File: config.mk
export PLATFORM = ihp-sg13g2
export DESIGN_NAME = rob_flat
export DESIGN_NICKNAME = d
export VERILOG_FILES = /design/src/rtl/rob_if.sv /design/src/rtl/rob.sv /design/src/flat_wrapper.sv
export SDC_FILE = /design/constraint.sdc
export NUM_CORES = 2
export LEC_CHECK = 0
export ABC_CLOCK_PERIOD_IN_PS = 2340
export CORE_UTILIZATION = 54
export DETAILED_ROUTE_END_ITERATION = 7
export DONT_BUFFER_PORTS = 1
export PLACE_DENSITY_LB_ADDON = 0.05
export SYNTH_ARGS = -nofsm -noshare
export SYNTH_HDL_FRONTEND = slang
export SYNTH_SLANG_ARGS = --single-unit
File: constraint.sdc
create_clock -name clock -period 2.34 [get_ports clock]
set_clock_uncertainty 0.2 [all_clocks]
set_input_delay 0.117 -clock clock [delete_from_list [all_inputs] [get_ports clock]]
set_output_delay 0.117 -clock clock [all_outputs]
set_load 0.005 [all_outputs]
File: src/rtl/rob_if.sv
// Shared ROB types and the allocation/CDB/commit/query bundle between the
// reorder buffer and its surrounding pipeline.
package rob_pkg;
  localparam int unsigned XLEN        = 32;
  localparam int unsigned ROB_TAG_LEN = 3;

  typedef struct packed {
    logic                   valid;
    logic [ROB_TAG_LEN-1:0] rob_tag;
    logic [XLEN-1:0]        value;
  } cdb_data_t;

  typedef struct packed {
    logic                   valid;
    logic                   wr_mem;
    logic [4:0]             dest_reg;
    logic [XLEN-1:0]        value;
    logic                   value_ready;
    logic [XLEN-1:0]        dest_addr;
    logic                   address_ready;
    logic [ROB_TAG_LEN-1:0] store_dep;
  } rob_entry_t;
endpackage

interface rob_if;
  import rob_pkg::*;

  logic                   alloc_enable;
  logic                   alloc_wr_mem;
  logic [XLEN-1:0]        alloc_value_in;
  logic                   alloc_value_in_valid;
  logic [ROB_TAG_LEN-1:0] alloc_store_dep;
  logic [4:0]             dest_reg;
  cdb_data_t              cdb_data;
  logic [ROB_TAG_LEN-1:0] read_rob_tag;
  logic [XLEN-1:0]        load_address;
  logic [ROB_TAG_LEN-1:0] load_rob_tag;

  logic                   full;
  logic [ROB_TAG_LEN-1:0] alloc_slot;
  logic [XLEN-1:0]        read_value;
  logic                   pending_stores;
  rob_entry_t             head_entry;
  logic                   head_ready;
  rob_entry_t             rob0;
  rob_entry_t             rob1;
  rob_entry_t             rob2;
  rob_entry_t             rob3;

  modport master (
    output alloc_enable, alloc_wr_mem, alloc_value_in, alloc_value_in_valid,
    output alloc_store_dep, dest_reg, cdb_data, read_rob_tag, load_address,
    output load_rob_tag,
    input  full, alloc_slot, read_value, pending_stores, head_entry, head_ready,
    input  rob0, rob1, rob2, rob3
  );

  modport slave (
    input  alloc_enable, alloc_wr_mem, alloc_value_in, alloc_value_in_valid,
    input  alloc_store_dep, dest_reg, cdb_data, read_rob_tag, load_address,
    input  load_rob_tag,
    output full, alloc_slot, read_value, pending_stores, head_entry, head_ready,
    output rob0, rob1, rob2, rob3
  );
endinterface

File: src/rtl/rob.sv
// Reorder buffer: circular entry store with in-order auto-commit, CDB snooping,
// store-value forwarding and a load-vs-older-store address check.
module rob
  import rob_pkg::*;
#(
  parameter int unsigned ROB_SIZE = 8
) (
  input logic   clock,
  input logic   reset,
  rob_if.slave  bus
);

  localparam int unsigned PTR_W = $clog2(ROB_SIZE);
  localparam int unsigned CNT_W = PTR_W + 1;

  rob_entry_t       entries_q [ROB_SIZE];
  rob_entry_t       entries_d [ROB_SIZE];
  logic [PTR_W-1:0] head_q, head_d;
  logic [PTR_W-1:0] tail_q, tail_d;
  logic [CNT_W-1:0] count_q, count_d;

  cdb_data_t        cdb;
  rob_entry_t       head_e;
  rob_entry_t       new_entry;
  logic             full_c;
  logic             head_ready_c;
  logic             alloc_accept_c;
  logic [XLEN-1:0]  read_value_c;
  logic             pending_c;
  logic             scan_c;
  logic [PTR_W-1:0] scan_idx;

  assign cdb    = bus.cdb_data;
  assign head_e = entries_q[head_q];

  // Occupancy status and acceptance; a full ROB still accepts while the head retires.
  always_comb begin
    full_c         = (count_q == CNT_W'(ROB_SIZE));
    head_ready_c   = head_e.valid && head_e.value_ready &&
                     (!head_e.wr_mem || head_e.address_ready);
    alloc_accept_c = bus.alloc_enable && (!full_c || head_ready_c);
  end

  // Next state: CDB snoop first, then retire the head, then write the tail slot.
  always_comb begin
    entries_d = entries_q;
    head_d    = head_q;
    tail_d    = tail_q;
    count_d   = count_q;
    new_entry = '0;

    if (cdb.valid) begin
      for (int i = 0; i < int'(ROB_SIZE); i++) begin
        if (entries_q[i].valid) begin
          if (entries_q[i].wr_mem) begin
            if (cdb.rob_tag == ROB_TAG_LEN'(i)) begin
              entries_d[i].dest_addr     = cdb.value;
              entries_d[i].address_ready = 1'b1;
            end
            if (!entries_q[i].value_ready && entries_q[i].store_dep == cdb.rob_tag) begin
              entries_d[i].value       = cdb.value;
              entries_d[i].value_ready = 1'b1;
            end
          end else if (cdb.rob_tag == ROB_TAG_LEN'(i)) begin
            entries_d[i].value       = cdb.value;
            entries_d[i].value_ready = 1'b1;
          end
        end
      end
    end

    if (head_ready_c) begin
      entries_d[head_q].valid = 1'b0;
      head_d                  = head_q + PTR_W'(1);
    end

    if (alloc_accept_c) begin
      new_entry.valid     = 1'b1;
      new_entry.wr_mem    = bus.alloc_wr_mem;
      new_entry.dest_reg  = bus.dest_reg;
      new_entry.store_dep = bus.alloc_store_dep;
      if (bus.alloc_value_in_valid) begin
        new_entry.value       = bus.alloc_value_in;
        new_entry.value_ready = 1'b1;
      end else if (bus.alloc_wr_mem && cdb.valid && cdb.rob_tag == bus.alloc_store_dep) begin
        new_entry.value       = cdb.value;
        new_entry.value_ready = 1'b1;
      end
      entries_d[tail_q] = new_entry;
      tail_d            = tail_q + PTR_W'(1);
    end

    case ({alloc_accept_c, head_ready_c})
      2'b10:   count_d = count_q + CNT_W'(1);
      2'b01:   count_d = count_q - CNT_W'(1);
      default: count_d = count_q;
    endcase
  end

  // Read port and the older-store scan from head up to (not including) the load.
  always_comb begin
    read_value_c = '0;
    pending_c    = 1'b0;
    scan_c       = 1'b1;
    scan_idx     = '0;
    for (int i = 0; i < int'(ROB_SIZE); i++) begin
      if (bus.read_rob_tag == ROB_TAG_LEN'(i)) begin
        read_value_c = entries_q[i].value;
      end
    end
    for (int k = 0; k < int'(ROB_SIZE); k++) begin
      scan_idx = head_q + PTR_W'(k);
      if (ROB_TAG_LEN'(scan_idx) == bus.load_rob_tag) begin
        scan_c = 1'b0;
      end
      if (scan_c && entries_q[scan_idx].valid && entries_q[scan_idx].wr_mem &&
          entries_q[scan_idx].address_ready &&
          entries_q[scan_idx].dest_addr == bus.load_address) begin
        pending_c = 1'b1;
      end
    end
  end

  always_ff @(posedge clock) begin
    if (reset) begin
      head_q  <= '0;
      tail_q  <= '0;
      count_q <= '0;
      for (int i = 0; i < int'(ROB_SIZE); i++) begin
        entries_q[i] <= '0;
      end
    end else begin
      head_q    <= head_d;
      tail_q    <= tail_d;
      count_q   <= count_d;
      entries_q <= entries_d;
    end
  end

  assign bus.full           = full_c;
  assign bus.alloc_slot     = ROB_TAG_LEN'(tail_q);
  assign bus.read_value     = read_value_c;
  assign bus.pending_stores = pending_c;
  assign bus.head_entry     = head_e;
  assign bus.head_ready     = head_ready_c;
  assign bus.rob0           = entries_q[0];
  assign bus.rob1           = entries_q[1];
  assign bus.rob2           = entries_q[2];
  assign bus.rob3           = entries_q[3];

endmodule

File: src/flat_wrapper.sv
// flat-port wrapper written by rule: the top's interface ports become plain ports
module rob_flat import rob_pkg::*;
#(
  parameter int unsigned ROB_SIZE = 8
)
  (clock, reset, bus_alloc_enable, bus_alloc_wr_mem, bus_alloc_value_in, bus_alloc_value_in_valid, bus_alloc_store_dep, bus_dest_reg, bus_cdb_data, bus_read_rob_tag, bus_load_address, bus_load_rob_tag, bus_full, bus_alloc_slot, bus_read_value, bus_pending_stores, bus_head_entry, bus_head_ready, bus_rob0, bus_rob1, bus_rob2, bus_rob3);
  rob_if bus_i ();
  input logic clock;
  input logic reset;
  input wire logic [$bits(bus_i.alloc_enable)-1:0] bus_alloc_enable;
  input wire logic [$bits(bus_i.alloc_wr_mem)-1:0] bus_alloc_wr_mem;
  input wire logic [$bits(bus_i.alloc_value_in)-1:0] bus_alloc_value_in;
  input wire logic [$bits(bus_i.alloc_value_in_valid)-1:0] bus_alloc_value_in_valid;
  input wire logic [$bits(bus_i.alloc_store_dep)-1:0] bus_alloc_store_dep;
  input wire logic [$bits(bus_i.dest_reg)-1:0] bus_dest_reg;
  input wire logic [$bits(bus_i.cdb_data)-1:0] bus_cdb_data;
  input wire logic [$bits(bus_i.read_rob_tag)-1:0] bus_read_rob_tag;
  input wire logic [$bits(bus_i.load_address)-1:0] bus_load_address;
  input wire logic [$bits(bus_i.load_rob_tag)-1:0] bus_load_rob_tag;
  output wire logic [$bits(bus_i.full)-1:0] bus_full;
  output wire logic [$bits(bus_i.alloc_slot)-1:0] bus_alloc_slot;
  output wire logic [$bits(bus_i.read_value)-1:0] bus_read_value;
  output wire logic [$bits(bus_i.pending_stores)-1:0] bus_pending_stores;
  output wire logic [$bits(bus_i.head_entry)-1:0] bus_head_entry;
  output wire logic [$bits(bus_i.head_ready)-1:0] bus_head_ready;
  output wire logic [$bits(bus_i.rob0)-1:0] bus_rob0;
  output wire logic [$bits(bus_i.rob1)-1:0] bus_rob1;
  output wire logic [$bits(bus_i.rob2)-1:0] bus_rob2;
  output wire logic [$bits(bus_i.rob3)-1:0] bus_rob3;
  assign bus_i.alloc_enable = bus_alloc_enable;
  assign bus_i.alloc_wr_mem = bus_alloc_wr_mem;
  assign bus_i.alloc_value_in = bus_alloc_value_in;
  assign bus_i.alloc_value_in_valid = bus_alloc_value_in_valid;
  assign bus_i.alloc_store_dep = bus_alloc_store_dep;
  assign bus_i.dest_reg = bus_dest_reg;
  assign bus_i.cdb_data = bus_cdb_data;
  assign bus_i.read_rob_tag = bus_read_rob_tag;
  assign bus_i.load_address = bus_load_address;
  assign bus_i.load_rob_tag = bus_load_rob_tag;
  assign bus_full = bus_i.full;
  assign bus_alloc_slot = bus_i.alloc_slot;
  assign bus_read_value = bus_i.read_value;
  assign bus_pending_stores = bus_i.pending_stores;
  assign bus_head_entry = bus_i.head_entry;
  assign bus_head_ready = bus_i.head_ready;
  assign bus_rob0 = bus_i.rob0;
  assign bus_rob1 = bus_i.rob1;
  assign bus_rob2 = bus_i.rob2;
  assign bus_rob3 = bus_i.rob3;
  rob #(.ROB_SIZE(ROB_SIZE)) u_core (.clock(clock), .reset(reset), .bus(bus_i));
endmodule
==> flow_summary.toml <==
[yosys]
synth_cell_area_mm2 = 0.0994
synth-seq-area-share_pct = 30.4
yosysUniqueCellTypes = 46
synthesis.instances = 5803
postSynthAreaPerCell_um2 = 17.1
synth_ff_type = "sg13g2_dfrbpq_1"
yosys_warnings = 1
synth.area.top_cells = "sg13g2_dfrbpq_1 (30%), sg13g2_mux4_1 (13%), sg13g2_mux2_1 (9.6%)"
synth_top_area_share_pct = 30.4
ys_ff_latch = 618
yosysTopAreaCell = "sg13g2_dfrbpq_1"

[clock_tree]
clock-root-buffer = "sg13g2_buf_16"
h-tree-depth = 4
tritoncts = "built"
clk_pin_slew_ns = 0.03
clock_latency_of_the_later_clocked_register_in_the_worst_skew_pair_ns = 0.35
cts-buffers-inserted = 95
clock_path_buffers = 3
tritoncts_num_sinks = 618

[cells_and_area]
post-route-cell-area_mm2 = 0.112
layout_commonest_cell = "sg13g2_nand2_1"
post_route_cells_drive_above_1_share_pct = 24.1
filler_cell_count = 9325
layout.cells.most_common_list = "sg13g2_nand2_1 (663), sg13g2_tiehi (618), sg13g2_dfrbpq_1 (616)"
syn2layout_area_growth_pct = 12.2
num-nets-final = 6669

[floorplanning]
io_pins = 537
well_tap_cell_count = 0
die_x_um = 464
effective_utilization_at_floorplan_pct = 54.3
core_area_mm2 = 0.183
die_y_um = 464
core.rowCount = 113
die_area_mm2 = 0.215

[power_and_ir_drop]
power_switching_share_pct = 19.1
share_comb_of_total_power_pct = 11.5
seqPwrFrac_pct = 53.8
worst_ir_drop_vdd_uv = 7040
power.density_cell_area_mw_per_mm2 = 246
total_switching_power_mw = 5.25
clockPowerShare_pct = 34.7
p_int_mw = 22.2
power.static_leakage_nw = 5240

[global_routing]
groute.usage.overall_pct = 17.7
grt_remaining_overflow = 0
first_global_vias = 44600
wire_length_of_the_first_global_routing_pass_um = 417000
grt_start_max_net_pins = 363
initial_antenna_violation_count = 16

[critical_path]
r2r_start = "u_core.head_q[0]$_SDFFE_PP0P_"
timing.setup.critical_path_class = "flop to output port"
dominant_delay_contributor_by_cell_family_on_the_critical_path = "simple AND/OR/NAND/NOR gates"
cp_slowest_stage_delay_ns = 0.28
cp-startpoint = "u_core.head_q[0]$_SDFFE_PP0P_"
worst_setup_path_end_kind = "output port"
crit_fanout = 8
critPathSlowestCell = "sg13g2_mux4_1"
critical_path.cell_chain = "buf_16, buf_1, buf_8, buf_2, mux4_1, xnor2_1, nand3_1, buf_1, o21ai_1, and4_1, nand4_1, nand4_1"
path_buf_inv = 5
cp_data_required_time_ns = 2.02
crit_path_start_kind = "flop"
worstPathArrival_ns = 2.33

[routing]
drt_iter0_markers = 4216
drt-total-wl_um = 315000
detailedRoute.firstPassIterationCount = 5
drtAntennaViolNets = 0
detailed_routing_wirelength_on_metal2_um = 151000
vias_per_cell = 7.20
wl_per_cell_um = 48.1
routed-via-count = 47200
metal4_routed_length_um = 22700
drt_drc_violations_left = 0
wl_metal3_um = 140000

[place]
placement.cell_area_mm2 = 0.0995
buffer_ports.inserted = 0
post-dp-hpwl_um = 239000
final_weighted_congestion_of_routability_driven_global_placement = 0.658

[hold_path]
hold_path.class = "input pin to flop"
hp-start = "reset"

[timing]
fin_tns_setup_ns = -14.53
layout_setup_ws_ns = -0.303
grt_setup_unrepaired = "yes"
finalMaxSlewViolations = 0
finalSetupViolCount = 435
post-route-min-period_ns = 2.64
drv_fanout = 1
maxClockFrequency_mhz = 378
min_period_over_period_pct = 113
hold-worst-slack_ns = -0.322
worst_slew_margin_rel_pct = 60.1
final-hold-violation-count = 49
actual_transition_at_the_worst_max_transition_pin_ns = 1.00

[outcome]
violations = "hold timing, fanout limit, setup timing"
run_status = "complete, but fails checks"

[flow_run]
cap_viol_max_count = 0
[path summary, 6_finish.rpt]
path | to | cells past startpoint | slack [ns]
setup / recovery | bus_pending_stores | 12 | -0.30
hold / removal | u_core.bus.rob2[57]$_SDFF_PP0_ | 1 | -0.32
setup reg to reg | u_core.entries_q[224]$_SDFFE_PP0P_ | 17 | -0.12
hold reg to reg | u_core.entries_q[223]$_SDFFE_PP0P_ | 2 | 0.09
[cell type report]
class | instances | area, um^2 | share of cell area [%]
multi-input cells | 3943 | 55600 | 49.8
flip-flops and latches | 618 | 30300 | 27.1
repair buffers | 1216 | 16400 | 14.7
tie cells | 618 | 4490 | 4.02
clock buffers | 99 | 4450 | 3.99
inverters | 58 | 323 | 0.289
diodes | 1 | 5.44 | 0.00488
[stage by stage]
stage / util (%) / cells / power, mW / setup WS, ns
after global routing: 60.9 / 6553 / 28.1 / -0.430
after detailed placement: 54.3 / 6189 / 17.3 / -0.279
after global placement: 54.3 / 6188 / 17.3 / -0.281
after floorplan: - / 6420 / 17.1 / 0.371
after CTS: 57.8 / 6375 / 27.0 / -0.345
final: 60.9 / 6553 / 27.5 / -0.303
[worst register-to-register path: stages (launching register included)]
cell and delay, ns:
sg13g2_dfrbpq_2 0.21, sg13g2_buf_2 0.09, sg13g2_buf_8 0.09, sg13g2_mux4_1 0.23
sg13g2_mux2_2 0.14, sg13g2_nand2b_2 0.10, sg13g2_and3_2 0.10, sg13g2_o21ai_1 0.25
sg13g2_buf_8 0.17, sg13g2_buf_8 0.08, sg13g2_buf_8 0.07, sg13g2_or3_2 0.14
sg13g2_buf_2 0.11, sg13g2_buf_8 0.07, sg13g2_buf_16 0.07, sg13g2_buf_1 0.07
sg13g2_nand2_1 0.05, sg13g2_a21oi_1 0.06
[Yosys cell counts (2+ instances only)]
cell                  instances
sg13g2_buf_16                80
sg13g2_mux2_1               527
sg13g2_or4_1                  4
sg13g2_nand2b_2               9
sg13g2_or3_2                  2
sg13g2_and2_1                53
sg13g2_or2_1                 14
sg13g2_buf_1                854
sg13g2_nor3_1                67
sg13g2_inv_1                 56
sg13g2_mux4_1               339
sg13g2_nor4_1                29
sg13g2_nor3_2               250
sg13g2_nor2b_1               32
sg13g2_buf_2                 58
sg13g2_nand2_1              678
sg13g2_or4_2                  6
sg13g2_dlygate4sd2_1          3
sg13g2_buf_8                125
sg13g2_nand2_2               64
sg13g2_mux2_2                 5
sg13g2_a21o_1                44
sg13g2_nand4_1              101
sg13g2_nor4_2                13
sg13g2_xnor2_1              199
sg13g2_o21ai_1               81
sg13g2_a22oi_1              158
sg13g2_buf_4                 63
sg13g2_nand3_1               73
sg13g2_or3_1                  8
sg13g2_a21oi_2              296
sg13g2_nor2_2                60
sg13g2_a221oi_1              26
sg13g2_nand2b_1              50
sg13g2_nor2_1               545
sg13g2_nand3b_1              12
sg13g2_and4_1                14
sg13g2_and3_1                17
sg13g2_nor2b_2                5
sg13g2_a21oi_1              113
sg13g2_dfrbpq_1             618
sg13g2_xor2_1                48
[layer usage]
metal / share of wire (%) / vias to the layer above / global-route usage, %
Metal5: 0.52 / - / 0.201
Metal4: 7.2 / 132 / 1.39
Metal3: 44 / 2420 / 28.3
Metal2: 48 / 23200 / 42.0
Metal1: - / 21500 / -
[logic make-up after synthesis]
family,count (synthesis),share of synthesized area (%)
buf+inv,1241,14.7
compound gates,718,8.76
flops,618,30.4
other cells,1,0.00730
mux,871,22.7
simple gates,2107,19.8
xor+xnor,247,3.61
[flip-flops by register name (all words and copies together), names as in the netlist]
name and cells:
u_core.bus.alloc_slot 3, u_core.entries_q 304, u_core.count_q 4, u_core.bus.rob2 76, u_core.bus.rob3 76, u_core.head_q 3
u_core.bus.rob0 76, u_core.bus.rob1 76
[power by group through the flow]
| stage | clock network, mW | registers [mW] | logic, mW |
|---|---|---|---|
| 2_1_floorplan | 0 | 14.8 | 2.32 |
| 3_3_place_gp | 0 | 14.9 | 2.37 |
| 3_5_place_dp | 0 | 14.9 | 2.38 |
| 4_1_cts | 9.54 | 14.8 | 2.69 |
| 5_1_grt | 9.95 | 14.8 | 3.33 |
| 6_report | 9.54 | 14.8 | 3.17 |
[timing repair]
| item | CTS | global route |
|---|---|---|
| hold buffers | 61 | 15 |
| pin swaps | 24 | 191 |
| setup buffers | 26 | 93 |
| endpoints found under the setup margin | 137 | 403 |
| resized for setup | 111 | 532 |
| endpoints found under the hold margin | 609 | 317 |
Power figures use the tool's default switching activity.
